The PDK used here is IHP SG13G2 with a modified .lib file: the timing, capacitance and power values were changed, while the .lef, .gds and wire RC files are unchanged. All results below are for the modified .lib, and differ from what the original PDK gives.

[config.mk]
export PLATFORM = ihp-sg13g2
export DESIGN_NAME = operand_row_packer
export DESIGN_NICKNAME = d
export VERILOG_FILES = /design/src/rtl/operand_row_packer_pkg.sv /design/src/rtl/operand_row_packer_lane_collector.sv /design/src/rtl/operand_row_packer.sv
export SDC_FILE = /design/constraint.sdc
export NUM_CORES = 2
export LEC_CHECK = 0
export CORE_UTILIZATION = 60
export DETAILED_ROUTE_END_ITERATION = 6
export DONT_BUFFER_PORTS = 1
export LIB_FILES = /design/modified/sg13g2_stdcell_typ_1p20V_25C.lib
export PLACE_DENSITY = 0.81
export SLEW_MARGIN = 30
export SYNTH_ARGS = -nofsm -noshare
export SYNTH_HDL_FRONTEND = slang
export SYNTH_SLANG_ARGS = --single-unit
[constraint.sdc]
create_clock -name clk -period 1.3 [get_ports clk]
set_input_delay 0.065 -clock clk [delete_from_list [all_inputs] [get_ports clk]]
set_output_delay 0.065 -clock clk [all_outputs]
set_load 0.05 [all_outputs]
[src/rtl/operand_row_packer_pkg.sv]
// ---------------------------------------------------------------------------
// operand_row_packer_pkg
// Constants shared by the operand row packer and the multiplier stage:
// lane count, element widths, rows per frame and the derived bus and
// row-index widths.
// ---------------------------------------------------------------------------
package operand_row_packer_pkg;

  localparam int LANES = 28;  // multiplier lanes per row
  localparam int PIX_W = 10;  // pixel width in bits
  localparam int WT_W  = 19;  // weight width in bits
  localparam int ROWS  = 28;  // rows per frame

  localparam int PIX_BUS_W = LANES * PIX_W;
  localparam int WT_BUS_W  = LANES * WT_W;
  localparam int ROW_IDX_W = $clog2(ROWS);

endpackage

[src/rtl/operand_row_packer_lane_collector.sv]
// ---------------------------------------------------------------------------
// lane_collector
// Gathers a serial stream of ELEM_W-bit beats into a LANES-wide vector.
// The n-th accepted beat of a row lands in lane n (lane 0 in the LSBs).
// After the last lane is written the collector reports full and stalls
// its stream until the owner pulses clear.
//
// Ports:
//   clk, GlobalReset  clock, synchronous active-high reset
//   inValid/inData    incoming beat
//   inReady           beat accepted when inValid && inReady
//   clear             empties a full collector (row taken by owner)
//   full              all lanes hold beats of the current row
//   laneData          flattened lane vector
// ---------------------------------------------------------------------------
module lane_collector #(
  parameter int ELEM_W = 10,
  parameter int LANES  = 28
) (
  input  logic                      clk,
  input  logic                      GlobalReset,
  input  logic                      inValid,
  input  logic [ELEM_W-1:0]         inData,
  output logic                      inReady,
  input  logic                      clear,
  output logic                      full,
  output logic [LANES*ELEM_W-1:0]   laneData
);

  localparam int CNT_W = (LANES > 1) ? $clog2(LANES) : 1;
  localparam logic [CNT_W-1:0] LAST_LANE = CNT_W'(LANES - 1);

  logic [CNT_W-1:0]  cnt;
  logic              accept;
  logic [LANES-1:0]  laneWe;
  logic [ELEM_W-1:0] lanes [LANES];

  // Ready comes only from the registered full flag, so it never depends on inValid.
  assign inReady = !full && !GlobalReset;
  assign accept  = inValid && inReady;

  // Lane write-enable decode: only the lane selected by the counter is written.
  always_comb begin
    laneWe = {LANES{1'b0}};
    for (int k = 0; k < LANES; k++) begin
      laneWe[k] = accept && (cnt == CNT_W'(k));
    end
  end

  // Lane counter and full flag; accept and clear never coincide since
  // accept needs !full and clear is only issued while full.
  always_ff @(posedge clk) begin
    if (GlobalReset) begin
      cnt  <= {CNT_W{1'b0}};
      full <= 1'b0;
    end else if (accept) begin
      if (cnt == LAST_LANE) begin
        cnt  <= {CNT_W{1'b0}};
        full <= 1'b1;
      end else begin
        cnt <= cnt + CNT_W'(1);
      end
    end else if (clear) begin
      full <= 1'b0;
    end
  end

  // Lane storage; an unselected lane keeps its value.
  always_ff @(posedge clk) begin
    if (GlobalReset) begin
      for (int k = 0; k < LANES; k++) begin
        lanes[k] <= {ELEM_W{1'b0}};
      end
    end else begin
      for (int k = 0; k < LANES; k++) begin
        if (laneWe[k]) begin
          lanes[k] <= inData;
        end
      end
    end
  end

  genvar g;
  generate
    for (g = 0; g < LANES; g++) begin : gFlat
      assign laneData[g*ELEM_W +: ELEM_W] = lanes[g];
    end
  endgenerate

endmodule

[src/rtl/operand_row_packer.sv]
// ---------------------------------------------------------------------------
// operand_row_packer
// Producer side of the multiplier operand interface. Two independent
// serial streams (pixels, weights) each fill a lane collector; once both
// are full the pair is copied into the output holding register and
// presented on PixelX/WeightX with a valid/ready handshake, a row index
// and a last-row flag. Collectors may fill the next row while the current
// one is held.
//
// Ports:
//   clk, GlobalReset      clock, synchronous active-high reset
//   pix_valid/pix_data    pixel beat in, pix_ready accepts it
//   wt_valid/wt_data      weight beat in, wt_ready accepts it
//   row_valid/row_ready   output row handshake
//   PixelX, WeightX       lane vectors, lane 0 in the LSBs
//   row_idx, row_last     index of presented row, high on row ROWS-1
// ---------------------------------------------------------------------------
module operand_row_packer
  import operand_row_packer_pkg::*;
(
  input  logic                 clk,
  input  logic                 GlobalReset,
  input  logic                 pix_valid,
  input  logic [PIX_W-1:0]     pix_data,
  output logic                 pix_ready,
  input  logic                 wt_valid,
  input  logic [WT_W-1:0]      wt_data,
  output logic                 wt_ready,
  output logic                 row_valid,
  input  logic                 row_ready,
  output logic [PIX_BUS_W-1:0] PixelX,
  output logic [WT_BUS_W-1:0]  WeightX,
  output logic [ROW_IDX_W-1:0] row_idx,
  output logic                 row_last
);

  localparam logic [ROW_IDX_W-1:0] LAST_ROW = ROW_IDX_W'(ROWS - 1);

  logic                 pixFull;
  logic                 wtFull;
  logic                 transfer;
  logic [PIX_BUS_W-1:0] pixLanes;
  logic [WT_BUS_W-1:0]  wtLanes;
  logic [ROW_IDX_W-1:0] nextIdx;   // index the next transferred row will carry

  // A new row may enter the holding register when it is empty or being taken this cycle.
  assign transfer = pixFull && wtFull && (!row_valid || row_ready);

  lane_collector #(.ELEM_W(PIX_W), .LANES(LANES)) pixCollector (
    .clk         (clk),
    .GlobalReset (GlobalReset),
    .inValid     (pix_valid),
    .inData      (pix_data),
    .inReady     (pix_ready),
    .clear       (transfer),
    .full        (pixFull),
    .laneData    (pixLanes)
  );

  lane_collector #(.ELEM_W(WT_W), .LANES(LANES)) wtCollector (
    .clk         (clk),
    .GlobalReset (GlobalReset),
    .inValid     (wt_valid),
    .inData      (wt_data),
    .inReady     (wt_ready),
    .clear       (transfer),
    .full        (wtFull),
    .laneData    (wtLanes)
  );

  // Output holding register and row counter; data only changes on a transfer.
  always_ff @(posedge clk) begin
    if (GlobalReset) begin
      row_valid <= 1'b0;
      PixelX    <= {PIX_BUS_W{1'b0}};
      WeightX   <= {WT_BUS_W{1'b0}};
      row_idx   <= {ROW_IDX_W{1'b0}};
      row_last  <= 1'b0;
      nextIdx   <= {ROW_IDX_W{1'b0}};
    end else if (transfer) begin
      row_valid <= 1'b1;
      PixelX    <= pixLanes;
      WeightX   <= wtLanes;
      row_idx   <= nextIdx;
      row_last  <= (nextIdx == LAST_ROW);
      if (nextIdx == LAST_ROW) begin
        nextIdx <= {ROW_IDX_W{1'b0}};
      end else begin
        nextIdx <= nextIdx + ROW_IDX_W'(1);
      end
    end else if (row_valid && row_ready) begin
      row_valid <= 1'b0;
    end
  end

endmodule

[ihp-sg13g2_excerpts/config.mk]
# Excerpt of ihp-sg13g2/config.mk
# The design's config.mk overrides what is set with ?=.
export DONT_USE_CELLS += \
sg13g2_lgcp_1 \
sg13g2_sighold \
sg13g2_slgcp_1 \
sg13g2_dfrbp_2
export IO_PLACER_V ?= Metal2
export IO_PLACER_H ?= Metal3
export MIN_ROUTING_LAYER    ?= Metal2
export MAX_ROUTING_LAYER    ?= Metal5
[ihp-sg13g2_excerpts/tech.lef]
# Excerpt of ihp-sg13g2/lef/sg13g2_tech.lef
LAYER Metal2
  TYPE ROUTING ;
  DIRECTION VERTICAL ;
  PITCH 0.48 ;
  WIDTH 0.20 ;
END Metal2
LAYER Metal3
  TYPE ROUTING ;
  DIRECTION HORIZONTAL ;
  PITCH 0.42 ;
  WIDTH 0.20 ;
END Metal3
LAYER Metal4
  TYPE ROUTING ;
  DIRECTION VERTICAL ;
  PITCH 0.48 ;
  WIDTH 0.20 ;
END Metal4
LAYER Metal5
  TYPE ROUTING ;
  DIRECTION HORIZONTAL ;
  PITCH 0.42 ;
  WIDTH 0.20 ;
END Metal5
# Excerpt of ihp-sg13g2/lef/sg13g2_stdcell.lef
SITE CoreSite
  CLASS CORE ;
  SIZE 0.48 BY 3.78 ;
END CoreSite
[ihp-sg13g2_excerpts/setRC.tcl]
# Excerpt of ihp-sg13g2/setRC.tcl
# kohm/um and pF/um, for estimates until the routed wires are extracted.
set_layer_rc -layer Metal2 -resistance 2.53519E-03 -capacitance 1.69121E-04
set_layer_rc -layer Metal3 -resistance 1.54329E-03 -capacitance 1.82832E-04
set_layer_rc -layer Metal4 -resistance 6.31424E-04 -capacitance 1.66454E-04
set_layer_rc -layer Metal5 -resistance 6.84051E-04 -capacitance 8.57431E-05
set_wire_rc -signal -resistance 2.07259E-03 -capacitance 1.73072E-04
set_wire_rc -clock -resistance 2.48603E-03 -capacitance 1.44812E-04
[ihp-sg13g2_excerpts/modified/cells.lib]
/* Modified .lib (not the original IHP SG13G2 values) */
/* Excerpt of the modified library that the flow read. Cells: for some kinds of gate, the type with
   the most total area after synthesis. It also covers part of the worst setup path after synthesis.
   Some of that path's arcs have their delay table, with only the index points near the path's slews
   and loads. Of an arc's conditions, only those that set its delay on the path are kept. The other
   tables are samples, cut to their first index points. Everything else is left out. */
/* /design/modified/sg13g2_stdcell_typ_1p20V_25C.lib (modified) */
library (sg13g2_stdcell_typ_1p20V_25C) {
  delay_model : table_lookup;
  capacitive_load_unit (1,pf);
  leakage_power_unit : "1pW";
  time_unit : "1ns";
  voltage_unit : "1V";
  input_threshold_pct_fall : 50;
  input_threshold_pct_rise : 50;
  nom_voltage : 1.2;
  output_threshold_pct_fall : 50;
  output_threshold_pct_rise : 50;
  slew_lower_threshold_pct_fall : 20;
  slew_lower_threshold_pct_rise : 20;
  slew_upper_threshold_pct_fall : 80;
  slew_upper_threshold_pct_rise : 80;
  power_lut_template (POWER_7x7ds1) {
    variable_1 : input_transition_time;
    variable_2 : total_output_net_capacitance;
  }
  lu_table_template (TIMING_DELAY_7x7ds1) {
    variable_1 : input_net_transition;
    variable_2 : total_output_net_capacitance;
  }
  power_lut_template (passive_POWER_7x1ds1) {
    variable_1 : input_transition_time;
  }
  cell (sg13g2_a21oi_1) {
    area : 9.072;
    cell_leakage_power : 70.9757;
    pin (Y) {
      direction : "output";
      function : "!((A1*A2)+B1)";
      timing () {
        related_pin : "A1";
        timing_sense : negative_unate;
        timing_type : combinational;
        cell_rise (TIMING_DELAY_7x7ds1) {
          index_1 ("0.0186, 0.0966");
          index_2 ("0.001, 0.0234");
          values ( \
            "0.0328371, 0.125092", \
            "0.0508535, 0.147813" \
          );
        }
      }
      internal_power () {
        related_pin : "B1";
        rise_power (POWER_7x7ds1) {
          index_1 ("0.0186, 0.0966, 0.174");
          index_2 ("0.001, 0.0234, 0.039");
          values ( \
            "0.00242526, 0.00290915, 0.00286451", \
            "0.00236097, 0.00264001, 0.00269195", \
            "0.00252751, 0.00255723, 0.00262158" \
          );
        }
      }
    }
    pin (A1) {
      direction : "input";
      capacitance : 0.00280295;
    }
    pin (A2) {
      direction : "input";
      capacitance : 0.00283603;
    }
    pin (B1) {
      direction : "input";
      capacitance : 0.00267681;
    }
  }
  cell (sg13g2_and2_1) {
    area : 9.072;
    cell_leakage_power : 93.5748;
    pin (X) {
      direction : "output";
      function : "(A*B)";
      timing () {
        related_pin : "A";
        timing_sense : positive_unate;
        timing_type : combinational;
        cell_rise (TIMING_DELAY_7x7ds1) {
          index_1 ("0.0186, 0.0966");
          index_2 ("0.001, 0.0234");
          values ( \
            "0.053701, 0.109416", \
            "0.0797746, 0.136278" \
          );
        }
      }
    }
    pin (A) {
      direction : "input";
      capacitance : 0.00294937;
    }
    pin (B) {
      direction : "input";
      capacitance : 0.0029419;
    }
  }
  cell (sg13g2_buf_16) {
    area : 45.36;
    pin (X) {
      direction : "output";
      function : "A";
      timing () {
        related_pin : "A";
        timing_sense : positive_unate;
        timing_type : combinational;
        cell_fall (TIMING_DELAY_7x7ds1) {
          index_1 ("0.0186, 0.0966, 0.174");
          index_2 ("0.001, 0.3744");
          values ( \
            "0.0568106, 0.116604", \
            "0.0901413, 0.151099", \
            "0.112271, 0.175067" \
          );
        }
      }
    }
    pin (A) {
      direction : "input";
      capacitance : 0.0236994;
    }
  }
  cell (sg13g2_buf_8) {
    area : 23.5872;
    cell_leakage_power : 457.175;
    pin (X) {
      direction : "output";
      function : "A";
      timing () {
        related_pin : "A";
        timing_sense : positive_unate;
        timing_type : combinational;
        cell_fall (TIMING_DELAY_7x7ds1) {
          index_1 ("0.0186, 0.0966, 0.174");
          index_2 ("0.001, 0.1872, 0.312");
          values ( \
            "0.0567367, 0.115726, 0.147872", \
            "0.0901782, 0.150256, 0.182456", \
            "0.112443, 0.174469, 0.206682" \
          );
        }
      }
    }
    pin (A) {
      direction : "input";
      capacitance : 0.0119064;
    }
  }
  cell (sg13g2_dfrbpq_1) {
    area : 48.9888;
    cell_leakage_power : 525.831;
    pin (Q) {
      direction : "output";
      function : "IQ";
      timing () {
        related_pin : "CLK";
        timing_sense : non_unate;
        timing_type : rising_edge;
        cell_fall (TIMING_DELAY_7x7ds1) {
          index_1 ("0.0186, 0.0966");
          index_2 ("0.001, 0.0234");
          values ( \
            "0.092571, 0.125471", \
            "0.115136, 0.148112" \
          );
        }
      }
    }
    pin (CLK) {
      direction : "input";
      capacitance : 0.0034898;
      internal_power () {
        rise_power (passive_POWER_7x1ds1) {
          index_1 ("0.0186, 0.0966");
          values ( \
            "0.0112677, 0.0108737" \
          );
        }
      }
    }
    pin (D) {
      direction : "input";
      capacitance : 0.00178872;
    }
    pin (RESET_B) {
      direction : "input";
      capacitance : 0.00640919;
    }
    ff (IQ,IQN) {
      clear : "RESET_B'";
      clocked_on : "CLK";
      next_state : "D";
    }
  }
  cell (sg13g2_inv_1) {
    area : 5.4432;
    cell_leakage_power : 31.5016;
    pin (Y) {
      direction : "output";
      function : "!(A)";
      timing () {
        related_pin : "A";
        timing_sense : negative_unate;
        timing_type : combinational;
        cell_rise (TIMING_DELAY_7x7ds1) {
          index_1 ("0.0186, 0.0966");
          index_2 ("0.001, 0.0234, 0.039");
          values ( \
            "0.0137783, 0.0568809, 0.0858518", \
            "0.0266884, 0.0853439, 0.115469" \
          );
        }
      }
    }
    pin (A) {
      direction : "input";
      capacitance : 0.0031542;
    }
  }
  cell (sg13g2_mux2_1) {
    area : 18.144;
    cell_leakage_power : 160.12;
    pin (X) {
      direction : "output";
      function : "(!S*A0)+(S*A1)";
      timing () {
        related_pin : "S";
        timing_sense : negative_unate;
        timing_type : combinational;
        when : "(A0 * !A1)";
        cell_rise (TIMING_DELAY_7x7ds1) {
          index_1 ("0.0186, 0.0966, 0.174");
          index_2 ("0.001, 0.0234");
          values ( \
            "0.0681816, 0.109034", \
            "0.0878292, 0.128743", \
            "0.100048, 0.140947" \
          );
        }
      }
    }
    pin (A0) {
      direction : "input";
      capacitance : 0.00258591;
    }
    pin (A1) {
      direction : "input";
      capacitance : 0.00268269;
    }
    pin (S) {
      direction : "input";
      capacitance : 0.00469679;
    }
  }
  cell (sg13g2_nand2_1) {
    area : 7.2576;
    cell_leakage_power : 77.9958;
    pin (Y) {
      direction : "output";
      function : "!(A*B)";
      timing () {
        related_pin : "A";
        timing_sense : negative_unate;
        timing_type : combinational;
        cell_rise (TIMING_DELAY_7x7ds1) {
          index_1 ("0.0186, 0.0966");
          index_2 ("0.001, 0.0234");
          values ( \
            "0.0134036, 0.0512476", \
            "0.0257863, 0.0764127" \
          );
        }
      }
      internal_power () {
        related_pin : "B";
        rise_power (POWER_7x7ds1) {
          index_1 ("0.0186, 0.0966");
          index_2 ("0.001, 0.0234");
          values ( \
            "0.00174552, 0.00187754", \
            "0.00160901, 0.00175573" \
          );
        }
      }
    }
    pin (A) {
      direction : "input";
      capacitance : 0.00320338;
    }
    pin (B) {
      direction : "input";
      capacitance : 0.00330571;
    }
  }
  cell (sg13g2_nor2b_1) {
    area : 9.072;
    cell_leakage_power : 66.4316;
    pin (Y) {
      direction : "output";
      function : "!(A+!B_N)";
      timing () {
        related_pin : "A";
        timing_sense : negative_unate;
        timing_type : combinational;
        cell_rise (TIMING_DELAY_7x7ds1) {
          index_1 ("0.0186, 0.0966");
          index_2 ("0.001, 0.0234");
          values ( \
            "0.0215464, 0.102534", \
            "0.035535, 0.12405" \
          );
        }
      }
    }
    pin (A) {
      direction : "input";
      capacitance : 0.00400517;
    }
    pin (B_N) {
      direction : "input";
      capacitance : 0.00310432;
    }
  }
  cell (sg13g2_o21ai_1) {
    area : 9.072;
    cell_leakage_power : 96.2464;
    pin (Y) {
      direction : "output";
      function : "!((A1+A2)*B1)";
      timing () {
        related_pin : "A1";
        timing_sense : negative_unate;
        timing_type : combinational;
        cell_rise (TIMING_DELAY_7x7ds1) {
          index_1 ("0.0186, 0.0966");
          index_2 ("0.001, 0.0234, 0.039");
          values ( \
            "0.0367628, 0.122995, 0.182041", \
            "0.0524416, 0.140818, 0.20002" \
          );
        }
      }
    }
    pin (A1) {
      direction : "input";
      capacitance : 0.00310183;
    }
    pin (A2) {
      direction : "input";
      capacitance : 0.00307335;
    }
    pin (B1) {
      direction : "input";
      capacitance : 0.00295286;
    }
  }
  cell (sg13g2_or2_1) {
    area : 9.072;
    pin (X) {
      direction : "output";
      function : "(A+B)";
      timing () {
        related_pin : "B";
        timing_sense : positive_unate;
        timing_type : combinational;
        cell_fall (TIMING_DELAY_7x7ds1) {
          index_1 ("0.0186, 0.0966");
          index_2 ("0.001, 0.0234, 0.039");
          values ( \
            "0.0679529, 0.119128, 0.147454", \
            "0.0932018, 0.145061, 0.173644" \
          );
        }
      }
    }
    pin (A) {
      direction : "input";
      capacitance : 0.00286375;
    }
    pin (B) {
      direction : "input";
      capacitance : 0.00266466;
    }
  }
  cell (sg13g2_or4_1) {
    area : 14.5152;
    cell_leakage_power : 75.7065;
    pin (X) {
      direction : "output";
      function : "(A+B+C+D)";
      timing () {
        related_pin : "B";
        timing_sense : positive_unate;
        timing_type : combinational;
        cell_fall (TIMING_DELAY_7x7ds1) {
          index_1 ("0.0186, 0.0966");
          index_2 ("0.001, 0.0234, 0.039");
          values ( \
            "0.143247, 0.211924, 0.244501", \
            "0.164202, 0.233003, 0.265724" \
          );
        }
      }
    }
    pin (A) {
      direction : "input";
      capacitance : 0.00300191;
    }
    pin (B) {
      direction : "input";
      capacitance : 0.00289669;
    }
    pin (C) {
      direction : "input";
      capacitance : 0.00285869;
    }
    pin (D) {
      direction : "input";
      capacitance : 0.00276346;
    }
  }
  cell (sg13g2_tiehi) {
    area : 7.2576;
    cell_leakage_power : 54.5821;
    pin (L_HI) {
      direction : "output";
      function : "1";
    }
  }
  cell (sg13g2_xnor2_1) {
    area : 14.5152;
    cell_leakage_power : 112.965;
    pin (Y) {
      direction : "output";
      function : "!(A^B)";
      timing () {
        related_pin : "A";
        timing_sense : non_unate;
        timing_type : combinational;
        cell_rise (TIMING_DELAY_7x7ds1) {
          index_1 ("0.0186, 0.0966, 0.174");
          index_2 ("0.001, 0.0234, 0.039");
          values ( \
            "0.0299179, 0.102528, 0.151991", \
            "0.0450658, 0.120221, 0.169883", \
            "0.054476, 0.135502, 0.185594" \
          );
        }
      }
    }
    pin (A) {
      direction : "input";
      capacitance : 0.00663371;
    }
    pin (B) {
      direction : "input";
      capacitance : 0.00600421;
    }
  }
}
The following results are with the modified .lib, not the original.
==> Yosys cells after proc, flatten, opt, wreduce, memory -nomap -nowiden <==
Memory sizes are Yosys's and may differ from the RTL's. A register that Yosys moved wholly into a read port is not among the register bits.
Index checks and enable logic that the tools add are counted.
{ "totals": {"regBits": 24, "ramBits": 812, "input_bits": 34, "out_inout_bits": 821, "n_memories": 2} }
{ "classes": {"addsub": 3, "eq_ne": 57, "n_mux": 236, "bitwise": 56, "reduce_logical": 75} }
{ "mem_list": {"columns": ["name", "depth", "word_bits", "rd", "rd_ports_with_merged_regs", "wr", "line_no", "source"], "rows": [
  ["wtCollector.lanes", 28, 19, 28, 28, 28, "operand_row_packer_lane_collector.sv:36", "logic [ELEM_W-1:0] lanes [LANES];"],
  ["pixCollector.lanes", 28, 10, 28, 28, 28, "operand_row_packer_lane_collector.sv:36", null]
]} }
{ "ops": {"columns": ["operator", "n"], "rows": [
  ["$mux 19", 28],
  ["$mux 10", 28],
  ["$mux 1", 177],
  ["$eq 5x5->1 const B", 25],
  ["$eq 5x4->1 const B", 16],
  ["$logic_and 1x1->1", 63],
  ["$or 1x1->1", 56],
  ["$eq 5x3->1 const B", 8],
  ["$eq 5x2->1 const B", 4],
  ["$add 5x1->5 const B", 3],
  ["$mux 5", 3],
  ["$eq 5x1->1 const B", 2],
  ["$logic_not 5->1", 2],
  ["$reduce_bool 2->1", 3],
  ["$logic_not 1->1", 4],
  ["$ne 2x2->1 const B", 2],
  ["$reduce_and 2->1", 2],
  ["$logic_or 1x1->1", 1]
]} }

==> Depth between registers and ports, before layout <==
{ "depth": {"word_depth": 8, "mapped_depth": 10} }

==> Cells and area by module <==
From an unflattened synthesis, not the netlist that was laid out.
{ "unflattened": {"cells_unflattened": 6783, "area_unflattened_um2": 138562.0} }
{ "by_module_without_submodules": {"columns": ["mod", "instances", "cells_per_inst", "area_per_inst_um2", "seq_area_each_um2"], "rows": [
  ["operand_row_packer", 1, 3771, 71108.2, 40366.8],
  ["lane_collector (wtCollector)", 1, 1884, 44124.4, 26356.0],
  ["lane_collector (pixCollector)", 1, 1128, 23329.5, 14010.8]
]} }

==> Least setup slack after synthesis <==
OpenSTA, ideal clock, no wires.
{ "synth_timing": {"path_type": "register to register", "startpoint": "register wtCollector.full", "endpoint": "memory wtCollector.lanes[0][27] (netlist name)", "arrival_ns": 0.846, "setup_slack_ns": 0.385, "path_stages_with_launch": 9, "synth_period_minus_slack_ns": 0.915, "path_cell_list": "dfrbpq_1 -> buf_8 -> or2_1 -> buf_8 -> buf_8 -> or4_1 -> buf_8 -> buf_16 -> mux2_1"} }
{ "synth_rtl": {"columns": ["item", "line_no", "source"], "rows": [
  ["start: declaration", "operand_row_packer_lane_collector.sv:26", "output logic full,"],
  ["start signal: assignment", "operand_row_packer_lane_collector.sv:55", "full <= 1'b0;"],
  ["start signal: assignment", "operand_row_packer_lane_collector.sv:59", "full <= 1'b1;"],
  ["start signal: assignment", "operand_row_packer_lane_collector.sv:64", "full <= 1'b0;"],
  ["end: declaration", "operand_row_packer_lane_collector.sv:36", null]
]} }

==> Use of the excerpt's cells after synthesis <==
{ "synth_cells_by_type": {"columns": ["lib_cell", "n", "area_um2"], "rows": [
  ["dfrbpq_1", 1648, 80733.5],
  ["nand2_1", 2650, 19232.6],
  ["a21oi_1", 1114, 10106.2],
  ["buf_8", 170, 4009.8],
  ["o21ai_1", 428, 3882.8],
  ["mux2_1", 98, 1778.1],
  ["nor2b_1", 108, 979.8],
  ["buf_16", 13, 589.7],
  ["or4_1", 22, 319.3],
  ["or2_1", 8, 72.6],
  ["and2_1", 5, 45.4],
  ["xnor2_1", 3, 43.5],
  ["inv_1", 2, 10.9],
  ["tiehi", 1, 7.3],
  ["types not in the excerpt (15)", 1006, 9625.3],
  ["total", 7276, 131436.8]
]} }

==> Slew, load and delay along the worst setup path after synthesis <==
OpenSTA, ideal clock, no wires.
{ "synth_launch": {"path_type": "register to register", "launch_clk_at_ns": 0.0000} }
{ "synth_arcs": {"columns": ["lib_cell", "arc", "edges", "input_transition_ns", "fanout", "load_cap_pF", "cell_delay_ns", "out_arrival_ns"], "rows": [
  ["dfrbpq_1", "CLK->Q", "rise->fall", 0.0000, 1, 0.0117, 0.1029, 0.1029],
  ["buf_8", "A->X", "fall->fall", 0.0271, 7, 0.0234, 0.0675, 0.1704],
  ["or2_1", "B->X", "fall->fall", 0.0222, 1, 0.0117, 0.0936, 0.2640],
  ["buf_8", "A->X", "fall->fall", 0.0419, 7, 0.0588, 0.0852, 0.3492],
  ["buf_8", "A->X", "fall->fall", 0.0342, 10, 0.0581, 0.0816, 0.4307],
  ["or4_1", "B->X", "fall->fall", 0.0337, 1, 0.0117, 0.1802, 0.6109],
  ["buf_8", "A->X", "fall->fall", 0.0552, 10, 0.0652, 0.0929, 0.7038],
  ["buf_16", "A->X", "fall->fall", 0.0366, 10, 0.0465, 0.0718, 0.7756],
  ["mux2_1", "S->X", "fall->rise", 0.0227, 1, 0.0018, 0.0706, 0.8463]
]} }
{ "synth_capture": {"arrival_ns": 0.8463, "t_required_ns": 1.2313, "setup_slack_ns": 0.3850} }

The following results are with the modified .lib, not the original.
==> results.toml <==
[critical_path]
rr_endpoint = "pixCollector.lanes[0][160]$_SDFFCE_PN0P_"
reg2reg_depth = 8
path_depth = 8
cp.required_ns = 1.66
r2r_setup_slack_ns = 0.01
cp-start-kind = "input pin"
crit_buf_inv = 4
crit_type = "in -> reg"
r2r-start = "pixCollector.cnt[2]$_SDFFE_PP0P_"
slowest_delay_ns = 0.40
cp-endpoint = "pixCollector.lanes[0][190]$_DFFE_PP_"
arrival_ns = 1.73
critPathLaunch = "pix_valid"
crit_top_cell = "dlygate4sd3_1"
path_cells = "dlygate4sd3_1 > nand2b_1 > buf_2 > dlygate4sd3_1 > nor4_2 > nand2_1 > a21oi_1 > dlygate4sd3_1"
cp_max_fo = 8
timing.critical_path.max_delay_family = "buffers and inverters"
critPathCaptureType = "flip-flop"
slowest_stage = "dlygate4sd3_1"

[cts]
cts_buffers = 255
cts_tree = "done"
clockBufferDepth = 4
clock-sinks = 1648
clk_latency_ns = 0.44
cts_max_level = 5
cts_root_buf = "buf_16"
clkTransAtPathRegs_ns = 0.02

[global_route]
grt_pass1_wl_um = 447000
grt_max_degree = 179
grt_antenna_before_repair = 5
grt-ovfl-total = 0
grt_use_total = 0.153
grt_pass1_vias = 54900

[floorplanning]
start_util = 0.605
die_area_um2 = 253000
ios = 855
n_tap_cell = 0
core_um2 = 217000
rows = 123
die_h_um = 503
die_w_um = 503

[power_and_ir_drop]
leakage_uw = 4.32
p_seq_frac = 0.599
switching_share = 0.179
vdd.ir_drop.worst_uv = 29800
totalPowerFinal_uw = 118000
cellInternalPower_uw = 96600
combPwrFrac = 0.024
p_clk_frac = 0.378
power.density_nw_per_um2 = 744
p_sw_uw = 21100

[sta]
finalSetupTns_ns = -0.584
max_freq_mhz = 732
finClkSkew_ns = 0.0169
finalSetupViolations = 17
hold_violations = 0
finalCriticalPeriod_ns = 1.37
fin_ws_ns = -0.0662
tightest_slew_ns = 0.539
fanout_violations = 3
timing.final.crit_share = 1.05
max-slew-margin-rel = 0.785
final_max_slew_viol_count = 0

[worst_hold_path]
hp-class = "in -> reg"

[drt]
dr.first_iter.drc_count = 5137
wl_metal4_um = 23100
wl_um = 324000
ant_nets = 0
vias = 58800
routed_via_density = 6.08
drc = 0
routedWlPerCell_um = 33.5
drtPass1Iterations = 5
wl_metal3_um = 139000
wl_metal2_um = 162000

[placement]
dp_hpwl_um = 225000
io_buffer_count = 0
place_congestion = 0.563

[final_layout]
fin_nets = 9693
antennaDiodeCount = 0
drive_gt1_frac = 0.0633
area_delta_synth_final_pct = 20.3
final_common_cell = "nand2_1"
final_cell_mix = "nand2_1, dfrbpq_1, tiehi"

[synth]
synthCells = 7276
synthDistinctLibCells = 29
yosysSeqAreaShare = 0.614
yosys_warnings = 3
syn-mean-instance-area_um2 = 18.1
yosys_register_bits = 1648
synth_area_um2 = 131000

[flow_run]
drv_cap = 0

[outcome]
violations = "fanout limit, setup timing"
status = "finished, violations left"
[state kept, by name, indices dropped and copies added, names as in the netlist]
name	cells
wtCollector.cnt	5
row_idx	5
wtCollector.lanes	532
pixCollector.cnt	5
PixelX	280
pixCollector.lanes	280
wtCollector.full	1
row_last	1
row_valid	1
WeightX	532
pixCollector.full	1
nextIdx	5
[power by group through the flow]
stage | clock (uW) | combinational (uW) | sequential (uW)
2_1_floorplan | 0 | 1680 | 70900
3_3_place_gp | 0 | 1730 | 70900
3_5_place_dp | 0 | 1760 | 70900
4_1_cts | 44100 | 2360 | 70400
5_1_grt | 45900 | 3000 | 70400
6_report | 44500 | 2770 | 70400
[cells by family (layout without fill, tap and decap cells)]
| group | after synthesis | in the layout | share of synthesized area |
|---|---|---|---|
| buf+inv | 662 | 1410 | 0.0675 |
| mux | 98 | 98 | 0.0135 |
| compound gates | 1546 | 1546 | 0.107 |
| other cells | 1 | 1648 | 0.0000552 |
| xor+xnor | 6 | 6 | 0.000663 |
| flops | 1648 | 1648 | 0.614 |
| simple gates | 3315 | 3315 | 0.197 |
[per-layer routing]
layer	track usage	part of all wire	up-vias
Metal5	0	0.0011	-
Metal4	0.0114	0.071	45
Metal3	0.235	0.43	2702
Metal2	0.379	0.50	28000
Metal1	-	-	28100
[what timing repair did]
action	CTS	global route
pin swaps	1	4
setup endpoints to repair	573	186
hold buffers	82	18
setup buffers	0	5
endpoints found under the hold margin	918	158
gates resized for setup	4	26
[through the flow]
stage / setup slack (ns) / std cells / util / hold WS, ns / cell area (um^2)
after global placement: -0.802 / 9175 / 0.659 / 0.139 / 143000
after global routing: -0.0153 / 9671 / 0.728 / 0.00347 / 158000
after floorplan: 0.385 / 8923 / - / 0.159 / 143000
after CTS: 0.0129 / 9530 / 0.721 / -0.432 / 157000
after detailed placement: -0.924 / 9181 / 0.659 / 0.143 / 143000
final: -0.0662 / 9671 / 0.728 / 0.0751 / 158000
[final cells by class]
cell class,instances,area [um^2]
sequential,1648,80700
multi-input combinational,4965,41900
fill,8810,59200
clock buffer,269,12200
timing repair buffer,1139,11400
inverter,2,10.9
tie,1648,12000
[worst register-to-register path, stage by stage, from the launching register on]
cell and delay (ns):
dfrbpq_1 0.12, or2_2 0.17, buf_2 0.13, nor4_2 0.19, buf_1 0.11, buf_1 0.09
nand2_1 0.06, o21ai_1 0.03, dlygate4sd3_1 0.33
[synth_stat cells]
cell	instances	area share
nand4_1	6	0.00050
nand2b_2	3	0.00033
nor4_1	9	0.00075
buf_8	170	0.031
xor2_1	3	0.00033
or2_1	8	0.00055
and2_1	5	0.00035
a21oi_1	1114	0.077
buf_4	74	0.0082
nor3_1	2	0.00014
nor2_1	17	0.00094
tiehi	1	0.000055
nand2_1	2650	0.15
and4_1	1	0.00011
dfrbpq_1	1648	0.61
nor4_2	41	0.0068
nand2b_1	439	0.030
buf_1	259	0.014
inv_1	2	0.000083
a22oi_1	3	0.00025
buf_16	13	0.0045
nor2b_1	108	0.0075
a221oi_1	1	0.00011
xnor2_1	3	0.00033
mux2_1	98	0.014
or4_1	22	0.0024
o21ai_1	428	0.030
nand3_1	4	0.00028
buf_2	144	0.0099
[worst min path at each step]
stage	start	endpoint	slack, ns	cells after the start
2_1_floorplan	pixCollector.lanes[0][100]$_SDFFCE_PN0P_	pixCollector.lanes[0][100]$_SDFFCE_PN0P_	0.16	2
3_3_place_gp	GlobalReset	PixelX[245]$_SDFFE_PP0P_	0.14	1
3_5_place_dp	GlobalReset	PixelX[245]$_SDFFE_PP0P_	0.14	1
4_1_cts	GlobalReset	PixelX[166]$_SDFFE_PP0P_	-0.43	1
5_1_grt	pix_data[5]	pixCollector.lanes[0][245]$_DFFE_PP_	0.003	3
6_report	GlobalReset	wtCollector.lanes[0][474]$_DFFE_PP_	0.08	5
No activity file was read; power rests on OpenSTA's default activity.
